### src/rtl/load_store_unit.sv
// Memory-stage load/store unit: sub-word load extraction and read-modify-write sub-word stores
// against a word-wide data memory with combinational reads.
module load_store_unit (
   input  logic        clk,
   input  logic        reset,
   input  logic        req_valid,
   input  logic        req_write,
   input  logic [2:0]  funct3,
   input  logic [31:0] addr,
   input  logic [31:0] store_data,
   output logic        stall,
   output logic [31:0] load_data,
   output logic        load_valid,
   output logic        access_fault,
   output logic        MemRead,
   output logic        MemWrite,
   output logic [31:0] read_address,
   output logic [31:0] Write_data,
   input  logic [31:0] MemData_out
);

   typedef enum logic {StIdle, StMerge} state_e;

   state_e      state_q, state_d;
   logic [31:0] merge_q, merge_d;
   logic [31:0] cap_addr_q, cap_addr_d;
   logic        cap_half_q, cap_half_d;
   logic [15:0] cap_data_q, cap_data_d;
   logic [31:0] load_data_q, load_data_d;
   logic        load_valid_q, load_valid_d;
   logic        access_fault_q, access_fault_d;

   logic        is_half, is_word, legal, misaligned, req_ok;
   logic [31:0] shifted, load_ext;
   logic [4:0]  lane_shamt;
   logic [31:0] lane_mask, merged;

   always_comb begin
      is_half    = (funct3[1:0] == 2'b01);
      is_word    = (funct3[1:0] == 2'b10);
      // Stores: 000/001/010 only. Loads: additionally 100/101.
      legal      = req_write ? (!funct3[2] && funct3[1:0] != 2'b11)
                             : (funct3[1:0] != 2'b11 && !(funct3[2] && funct3[1]));
      misaligned = (is_half && addr[0]) || (is_word && addr[1:0] != 2'b00);
      req_ok     = legal && !misaligned;

      shifted = MemData_out >> {addr[1:0], 3'b000};
      case (funct3)
         3'b000:  load_ext = {{24{shifted[7]}}, shifted[7:0]};
         3'b001:  load_ext = {{16{shifted[15]}}, shifted[15:0]};
         3'b100:  load_ext = {24'h0, shifted[7:0]};
         3'b101:  load_ext = {16'h0, shifted[15:0]};
         default: load_ext = shifted;
      endcase

      lane_shamt = {cap_addr_q[1:0], 3'b000};
      lane_mask  = (cap_half_q ? 32'h0000_FFFF : 32'h0000_00FF) << lane_shamt;
      merged     = (merge_q & ~lane_mask) | (({16'h0, cap_data_q} << lane_shamt) & lane_mask);
   end

   always_comb begin
      state_d        = state_q;
      merge_d        = merge_q;
      cap_addr_d     = cap_addr_q;
      cap_half_d     = cap_half_q;
      cap_data_d     = cap_data_q;
      load_data_d    = load_data_q;
      load_valid_d   = 1'b0;
      access_fault_d = 1'b0;
      MemRead        = 1'b0;
      MemWrite       = 1'b0;
      stall          = 1'b0;
      read_address   = {addr[31:2], 2'b00};
      Write_data     = store_data;

      case (state_q)
         StIdle: begin
            if (req_valid) begin
               if (!req_ok) begin
                  access_fault_d = 1'b1;
               end else if (!req_write) begin
                  MemRead      = 1'b1;
                  load_data_d  = load_ext;
                  load_valid_d = 1'b1;
               end else if (is_word) begin
                  MemWrite = 1'b1;
               end else begin
                  MemRead    = 1'b1;
                  stall      = 1'b1;
                  merge_d    = MemData_out;
                  cap_addr_d = addr;
                  cap_half_d = is_half;
                  cap_data_d = store_data[15:0];
                  state_d    = StMerge;
               end
            end
         end
         StMerge: begin
            // Request inputs are ignored here; only the captured fields are used.
            read_address = {cap_addr_q[31:2], 2'b00};
            Write_data   = merged;
            MemWrite     = 1'b1;
            state_d      = StIdle;
         end
         default: state_d = StIdle;
      endcase

      // Reset aborts any pending merge write in the same cycle.
      if (reset) begin
         MemRead  = 1'b0;
         MemWrite = 1'b0;
         stall    = 1'b0;
      end
   end

   always_ff @(posedge clk) begin
      if (reset) begin
         state_q        <= StIdle;
         merge_q        <= '0;
         cap_addr_q     <= '0;
         cap_half_q     <= 1'b0;
         cap_data_q     <= '0;
         load_data_q    <= '0;
         load_valid_q   <= 1'b0;
         access_fault_q <= 1'b0;
      end else begin
         state_q        <= state_d;
         merge_q        <= merge_d;
         cap_addr_q     <= cap_addr_d;
         cap_half_q     <= cap_half_d;
         cap_data_q     <= cap_data_d;
         load_data_q    <= load_data_d;
         load_valid_q   <= load_valid_d;
         access_fault_q <= access_fault_d;
      end
   end

   assign load_data    = load_data_q;
   assign load_valid   = load_valid_q;
   assign access_fault = access_fault_q;

endmodule
### config.mk
export PLATFORM = asap7
export DESIGN_NAME = load_store_unit
export DESIGN_NICKNAME = d
export VERILOG_FILES = /design/src/rtl/load_store_unit.sv
export SDC_FILE = /design/constraint.sdc
export NUM_CORES = 1
export LEC_CHECK = 0
export ABC_AREA = 1
export BUFFER_PORTS_ARGS = -buffer_cell BUFx2_ASAP7_75t_R
export CAP_MARGIN = 20
export CORE_UTILIZATION = 48
export CORNER = BC
export DETAILED_ROUTE_END_ITERATION = 7
export GPL_TIMING_DRIVEN = 0
export PLACE_DENSITY = 0.72
export SLEW_MARGIN = 30
export SYNTH_ARGS = -nofsm -noshare
export SYNTH_HDL_FRONTEND = slang
export SYNTH_SLANG_ARGS = --single-unit
### constraint.sdc
# times in ps, capacitances in fF
create_clock -name clk -period 560 [get_ports clk]
set_input_delay 112 -clock clk [delete_from_list [all_inputs] [get_ports clk]]
set_output_delay 112 -clock clk [all_outputs]
set_load 0.5 [all_outputs]
# Word-level counts from Yosys, hierarchy flattened
# Index checks and enable logic that the tools add are counted.
[classes] eq_ne=6 n_shift=3 n_mux=25 n_bitwise=9 n_reduce_logical=16
[op_table] cell="one-hot mux 32 bit (4 select lines)" count=1
[op_table] cell="AND 32 bit" count=2
[op_table] cell="two-way mux 32 bit" count=2
[op_table] cell="<< shifter 16 x 5 -> 32 bit" count=2
[op_table] cell="NOT 32 bit" count=1
[op_table] cell="bitwise OR 32 bit" count=1
[op_table] cell="right shift 32 x 5 -> 32 bit" count=1
[op_table] cell="two-way mux 1 bit" count=19
[op_table] cell="two-way mux 16 bit" count=1
[op_table] cell="== test 3 bit, second input constant" count=2
[op_table] cell="logical AND 1 bit" count=6
[op_table] cell="NOT 1 bit" count=5
[op_table] cell="AND reduction 5 bit" count=1
[op_table] cell="one-hot mux 1 bit (2 select lines)" count=2
[op_table] cell="AND reduction 4 bit" count=1
[op_table] cell="OR reduction 4 bit" count=1
[op_table] cell="== test 3 x 1 -> 1 bit, second input constant" count=1
[op_table] cell="zero test 1 bit" count=3
[op_table] cell="zero test 3 bit" count=1
[op_table] cell="OR reduction 3 bit" count=1
[op_table] cell="== test 2 x 1 -> 1 bit, second input constant" count=1
[op_table] cell="== test 2 bit, second input constant" count=1
[op_table] cell="inequality test 2 bit, second input constant" count=1
[op_table] cell="nonzero test 2 bit" count=1
[op_table] cell="logical OR 1 bit" count=1
[totals] reg_bits=116 inputBits=103 output_inout_bits=101 word_cells=67

# Longest topological paths before layout
# Gate-level depths: netlist (run 1).
[logic_depth] word_depth=9 ltp_mapped=9 mapped_depth_nobuf=7

# Worst setup path before layout (run 1)
# OpenSTA, ideal clock, no wires.
[synth_path] kind="input to output" startpoint="input port funct3[1]" endpoint="output port stall" arrival_ps=231.1 t_required_ps=448.0 slack_ps=216.9 stages=8 path_buffers=3 path_cell_list="BUFx6f > OAI21x1 > NAND2x1 > NOR2x1 > NAND2x1 > BUFx3 > BUFx3 > NOR2x1"
[synth_via] elab_chain_cells=9 elab_cells_between_ends=19 classes_between="3 x eq/ne; 7 x mux; 9 x reduce/logical"
[synth_lines] item="start, declared" line="8" rtl="input logic [2:0] funct3,"
[synth_lines] item="== test 2 x 1 -> 1 bit (tied with other cells)" line="39" rtl="is_half = (funct3[1:0] == 2'b01);"
[synth_lines] item="logical AND 1 bit / zero test 1 bit (equally long branches)" line="44, 43"
[synth_lines] item="logical OR 1 bit / logical AND 1 bit (equally long branches)" line="44, 43"
[synth_lines] item="zero test 1 bit / two-way mux 1 bit (equally long branches)" line="45, 42"
[synth_lines] item="logical AND 1 bit" line="45" rtl="req_ok = legal && !misaligned;"
[synth_lines] item="two-way mux 1 bit *" line="79" rtl="if (!req_ok) begin"
[synth_lines] item="two-way mux 1 bit *" line="78" rtl="if (req_valid) begin"
[synth_lines] item="two-way mux 1 bit *" line="76" rtl="case (state_q)"
[synth_lines] item="two-way mux 1 bit *" line="109" rtl="if (reset) begin"
[synth_lines] item="end, declared" line="11" rtl="output logic stall,"
# Mark *: on every way between the ends. The rest lies on a longest branch, timed or not.

# Final worst setup path (run 1)
# Ends and elaborated chain as after synthesis.

==> results of run 1 <==
==> area by class of cell <==
class | count | area share
repair buffers | 196 | 0.111
inverters | 69 | 0.0239
multi-input cells | 576 | 0.473
flip-flops and latches | 116 | 0.262
plain buffers | 75 | 0.0533
well taps | 108 | 0.0244
tie cells | 2 | 0.000677
clock buffers | 27 | 0.0493
clock inverters | 5 | 0.00316
==> flip-flops by register name, indices dropped and copies added (netlist names) <==
name	cells
access_fault	1
cap_addr_q	32
cap_data_q	16
cap_half_q	1
load_data	32
load_valid	1
merge_q	32
state_q	1
==> cell usage in the layout (no fill, tap or decap), types with 7 or more instances in the layout <==
cell type and count:
OA21x2 14, NAND2x1 37, OAI21x1 157, AO22x1 8
OA22x2 16, AO21x1 53, INVx1 67, BUFx2 239
NOR2x1 93, BUFx3 16, DFFHQNx1 116, BUFx10 16
AND2x2 25, BUFx6f 7, AOI21x1 146, AND3x1 19
==> worst max path at each step <==
stage,slack [ps],to,startpoint
global route,179,stall,funct3[1]
floorplan,217,stall,funct3[1]
CTS,187,stall,funct3[1]
global placement,189,stall,addr[0]
finish,187,stall,funct3[1]
detailed placement,188,stall,funct3[1]
==> power breakdown <==
part | internal [mW] | switching (mW) | total [mW]
clock | 0.329 | 0.148 | 0.476
combinational | 0.0693 | 0.0913 | 0.161
sequential | 0.330 | 0.00854 | 0.339
==> metal layers <==
layer | wire length [um] | up-vias
M1 | - | 3248
M2 | 996 | 4366
M3 | 1210 | 545
M4 | 349 | 121
M5 | 114 | 4
M6 | 0 | 0
M7 | 0 | -
==> cells by family after synthesis <==
| logic type | count (synthesis) | share of synthesized area |
|---|---|---|
| AOI/OAI and AO/OA | 395 | 0.428 |
| buffers and inverters | 144 | 0.0951 |
| DFF | 116 | 0.322 |
| other | 1 | 0.000416 |
| and+or+nand+nor | 181 | 0.155 |
==> stage by stage <==
stage | utilization | instance area (um^2) | power (mW) | hold slack (ps) | setup slack (ps)
finish | 0.602 | 129 | 0.976 | 36.4 | 187
global placement | 0.570 | 123 | 0.509 | 36.1 | 189
CTS | 0.602 | 129 | 0.978 | 36.6 | 187
global route | 0.602 | 129 | 0.998 | 37.1 | 179
floorplan | - | 105 | 0.455 | 35.1 | 217
detailed placement | 0.570 | 123 | 0.509 | 36.2 | 188
==> summary.txt, run 1 <==
Run status
  • Outcome: complete, no violations

Critical path
  • CP Max Fanout: 10
  • Buffers & Inverters on Critical Path: 4
  • Crit-path leading delay family: buffers and inverters
  • CP startpoint kind: primary input
  • Critical Path RT: 448 ps
  • R2r setup slk: roughly 370 ps
  • RR Endpoint: cap_data_q[10]$_SDFFE_PP0P_
  • Worst r2r src: state_q$_SDFF_PP0_
  • Slowest cell on crit path: BUFx3
  • Reg2Reg Depth: 7
  • Critical Path End Type: output port
  • Slowest Stage Delay on Critical Path: 28 ps
  • CP Class: in -> out
  • CP arrival: around 260 ps
  • CP Cell Sequence: BUFx6f > OAI21x1 > NAND2x1 > NOR2x1 > NAND2x1 > BUFx3 > BUFx3 > NOR2x1 > BUFx2
  • WP depth: 9

Yosys
  • Synth area leaders: DFFHQNx1 (32%), OAI21x1 (17%), AOI21x1 (16%)
  • Synth unique cells: 28
  • Cell taking the most area after synthesis: DFFHQNx1
  • Most common cell in the netlist: OAI21x1
  • Syn Inst Count: ~840
  • Syn_area_per_cell: 0.125 um^2
  • Seq cells post-synth: ~120
  • Yosys warning total: 1
  • Sequential area share after synthesis: 0.322
  • Synth top area share: 0.322
  • Syn Std Cell Area: approximately 110 um^2
  • Main synth FF type: DFFHQNx1
  • Post-synth ARST share: 0
  • Synth top cells by count: OAI21x1 (157), AOI21x1 (146), DFFHQNx1 (116)

Placed design
  • IO buf count: 196
  • DP HPWL: 2170 um
  • Placed Cells: 1,142
  • GPL Wtd Cong: 0.600

Clocking
  • TritonCTS clock tree: built
  • Clock Pin Slew Worst Setup and Hold Paths: 11 ps
  • CTS Buf Count: 17
  • CTS root buf: BUFx4
  • H-tree depth: 4
  • Clock Path Buffers: 2
  • Clock latency on the worst-skew pair: 60 ps
  • CTS sink count: 116
  • Post_cts resized: 0
  • Post-CTS Setup Inserts: 0
  • Hold Buf Count CTS: 0

Drt
  • Via-per-instance ratio: 7.06
  • DRC: 0
  • Routed vias: 8,284
  • Wire per inst: 2.28 um
  • Initial DRT Pass Iterations: 4
  • Detailed Route WL: 2670 um
  • DR iter-0 viols: 146
  • Routed Antenna Nets: 0

Global routing
  • M2 usage: 0.272
  • All-Layer GR Usage: 0.117
  • Largest net degree at the start of global routing: 17
  • GR Util M4: 0.0498
  • GR peak layer: M2
  • M3 track demand over resource: 0.217
  • Vias in the first global route: between 7,000 and 8,000
  • First-pass GRT wire length: 4140 um
  • GRT Residual Overflow: 0

STA
  • Worst-Margin Slew: 56.3 ps
  • Max-slew violations: 0
  • Clock Skews: 2.57 ps
  • Setup TNS Final: 0 ps
  • Final Critical Period: ~370 ps
  • Final period util: 0.666
  • Final Hold Fails: 0
  • RSZ-0062 raised after global routing: false
  • Max Clk Rate: 2680 MHz
  • Setup Viol. Count Final: 0
  • Slew HR: 0.824

Power and ir drop
  • Cell Pwr Density: about 7500 nW/um^2
  • Pleak: 76.5 nW
  • Worst vdd ir: around 2.6 mV

Die
  • # rows: 54
  • Initial core utilization: 0.489
  • Die Width: 16.8 um
  • Die H: 16.8 um
  • Die area: about 280 um^2
  • Core area: about 210 um^2
  • # IOs: 204

Final layout
  • Layout cell share with drive strength beyond 1: 0.343
  • Register Area: roughly 34 um^2
  • Layout Cells excl Fill: between 1,000 and 1,500
  • Multi-input logic area: 61.2 um^2
  • Area growth, synth to finish: 23.1%
  • Fin nets: 1,156
  • Ant. Diodes: 0
  • Fillers: 1,254

Worst hold path
  • Hold Path End: cap_data_q[8]$_SDFFE_PP0P_
  • Tightest Hold Check Type: reg -> reg
  • Hold Crit Start: cap_data_q[8]$_SDFFE_PP0P_
  • Cell count of the worst hold path: 1

Flow run
  • Maxcap violations: 0
No activity file was read; power rests on OpenSTA's default activity.
==> inputs of run 2 (changes only) <==
Settings changed: PLACE_DENSITY 0.72 to 0.75.
Clock period 560 ps to 300 ps, I/O delays scaled along.
==> run 2 against run 1 <==
Compared with the run above: sequential cell count did not move; worst setup slack got worse by 180 ps; cell area fell by 0.25%; combinational power rose by 88%; largest cell class unchanged; via count rose by 1.3%; clock skew rose by 0.23 ps; die area did not move; sequential power rose by 87%; cell count rose by 0.17%; sequential share of layout area rose by 0.065 points; global-route usage barely moved; wire length rose by 0.26%.
==> summary.txt, run 2 (synthesis gave the netlist of run 1 again) <==
Run status
  • Outcome: complete, no violations

Global routing
  • All-Layer GR Usage: 0.117
  • First-pass GRT wire length: 4160 um
  • Largest net degree at the start of global routing: 17
  • Vias in the first global route: 7,833
  • GRT Residual Overflow: 0

Final layout
  • Ant. Diodes: 0
  • Most common cell after layout, fill and taps aside: BUFx2
  • Layout cell share with drive strength beyond 1: 0.346
  • Final core occ: 0.600
  • Fillers: 1,176
  • Fin nets: 1,158
  • Area growth, synth to finish: 22.8%
  • Commonest cells after routing, fill and taps aside: BUFx2 (240), OAI21x1 (157), AOI21x1 (146)

Worst hold path
  • Tightest Hold Check Type: in -> reg
  • Hold Path End: state_q$_SDFF_PP0_
  • Cell count of the worst hold path: 2
  • Hold Crit Start: reset

STA
  • Worst-Margin Slew: roughly 57 ps
  • RSZ-0062 raised after global routing: false
  • Max Clk Rate: ~3400 MHz
  • Clock Skews: between 2 and 3 ps
  • Final Hold Fails: 0
  • Slew HR: 0.823
  • Max-slew violations: 0
  • Setup TNS Final: 0 ps
  • Final Critical Period: 292 ps
  • Setup Viol. Count Final: 0
  • Final period util: 0.975

Die
  • Die Width: approximately 17 um
  • Die H: 16.8 um
  • Die area: roughly 280 um^2
  • # rows: 54
  • # IOs: 204
  • Initial core utilization: 0.489
  • Core area: around 210 um^2

Clocking
  • Clock Path Buffers: 2
  • CTS Buf Count: 17
  • TritonCTS clock tree: built
  • CTS root buf: BUFx4
  • H-tree depth: 4
  • Clock latency on the worst-skew pair: 61 ps
  • Clock Pin Slew Worst Setup and Hold Paths: roughly 11 ps
  • CTS sink count: ~120

Power and ir drop
  • Worst vdd ir: 4.12 mV
  • Cell Pwr Density: 13,400 nW/um^2
  • Pleak: 76.1 nW

Drt
  • Via-per-instance ratio: 7.14
  • Routed vias: ~8,400
  • Wire per inst: 2.28 um
  • DRC: 0
  • DR iter-0 viols: 112
  • Routed Antenna Nets: 0
  • Detailed Route WL: 2680 um
  • Initial DRT Pass Iterations: 4

Critical path
  • CP Cell Sequence: BUFx3 > INVx1 > OA21x2 > BUFx6f > AND2x2 > OA22x2 > BUFx2
  • Reg2Reg Depth: 8
  • CP Class: reg -> out
  • R2r setup slk: 97 ps
  • Critical Path RT: 240 ps
  • Worst r2r src: state_q$_SDFF_PP0_
  • Critical Path End Type: output port
  • CP startpoint kind: register
  • RR Endpoint: merge_q[24]$_SDFFE_PP0P_
  • CP arrival: around 230 ps
  • CP Max Fanout: 10
  • Slowest cell on crit path: DFFHQNx1
  • Slowest Stage Delay on Critical Path: 35 ps

Placed design
  • DP HPWL: 2170 um
  • GPL Wtd Cong: 0.596
  • IO buf count: 196

Flow run
  • Maxcap violations: 0
-- run 2: cell types whose count changed in the layout (fill, tap and decap cells not counted), moves of 2 or more --
cell and delta:
BUFx6f +3, BUFx4f +2, BUFx12 +2, BUFx24 -3
-- run 2: worst max-delay path by stage --
stage / from / endpoint / slack, ps / cells after the start
floorplan: funct3[1] / stall / 61 / 8
global route: state_q$_SDFF_PP0_ / Write_data[14] / 0.7 / 6
global placement: addr[0] / stall / 33 / 9
finish: cap_addr_q[0]$_SDFFE_PP0P_ / Write_data[15] / 8 / 7
CTS: state_q$_SDFF_PP0_ / stall / 0.6 / 8
detailed placement: addr[0] / stall / 34 / 9
-- run 2: routing by layer --
| metal | wire length (um) | global-route usage |
|---|---|---|
| M2 | 983 | 0.269 |
| M3 | 1230 | 0.221 |
| M4 | 360 | 0.0523 |
| M5 | 107 | 0.0346 |
| M6 | 0 | 0 |
| M7 | 0 | 0 |
-- run 2: cell type report --
type                    count  area (um^2)  area share
flip-flops and latches    116         33.8       0.262
plain buffers              74         6.98      0.0541
repair buffers            199         14.6       0.113
clock inverters             3        0.219     0.00170
well taps                 108         3.15      0.0244
clock buffers              29         5.79      0.0449
inverters                  69         3.09      0.0240
tie cells                   2       0.0875    0.000678
multi-input cells         576         61.2       0.475
-- run 2: through the flow --
step / setup slack (ps) / instances / power (mW) / cell area [um^2] / hold WS, ps
2_1_floorplan: 60.9 / 838 / 0.850 / 105 / 35.1
3_3_place_gp: 33.4 / 1142 / 0.949 / 123 / 36.1
3_5_place_dp: 33.6 / 1142 / 0.951 / 123 / 36.2
4_1_cts: 0.609 / 1174 / 1.73 / 129 / 10.8
5_1_grt: 0.743 / 1176 / 1.77 / 129 / 9.85
6_report: 7.53 / 1176 / 1.73 / 129 / 12.3
-- run 2: what timing repair did --
item,CTS,global route
hold buffers,0,0
pin swaps,0,1
setup endpoints to repair,12,7
setup buffers,0,2
gates resized for setup,5,3
cloned,0,1
-- run 2: power breakdown --
group          total [mW]  switching (mW)  leakage [nW]  internal, mW
sequential          0.633          0.0162          19.1         0.617
combinational       0.303           0.172          51.4         0.131
clock               0.796           0.259          5.62         0.537
-- run 2: critical path: cells and delay by family, from the launching register on --
family	cells	cell delay, ps
AOI/OAI and AO/OA	2	46
and+or+nand+nor	1	17
buffers and inverters	4	68
DFF	1	35
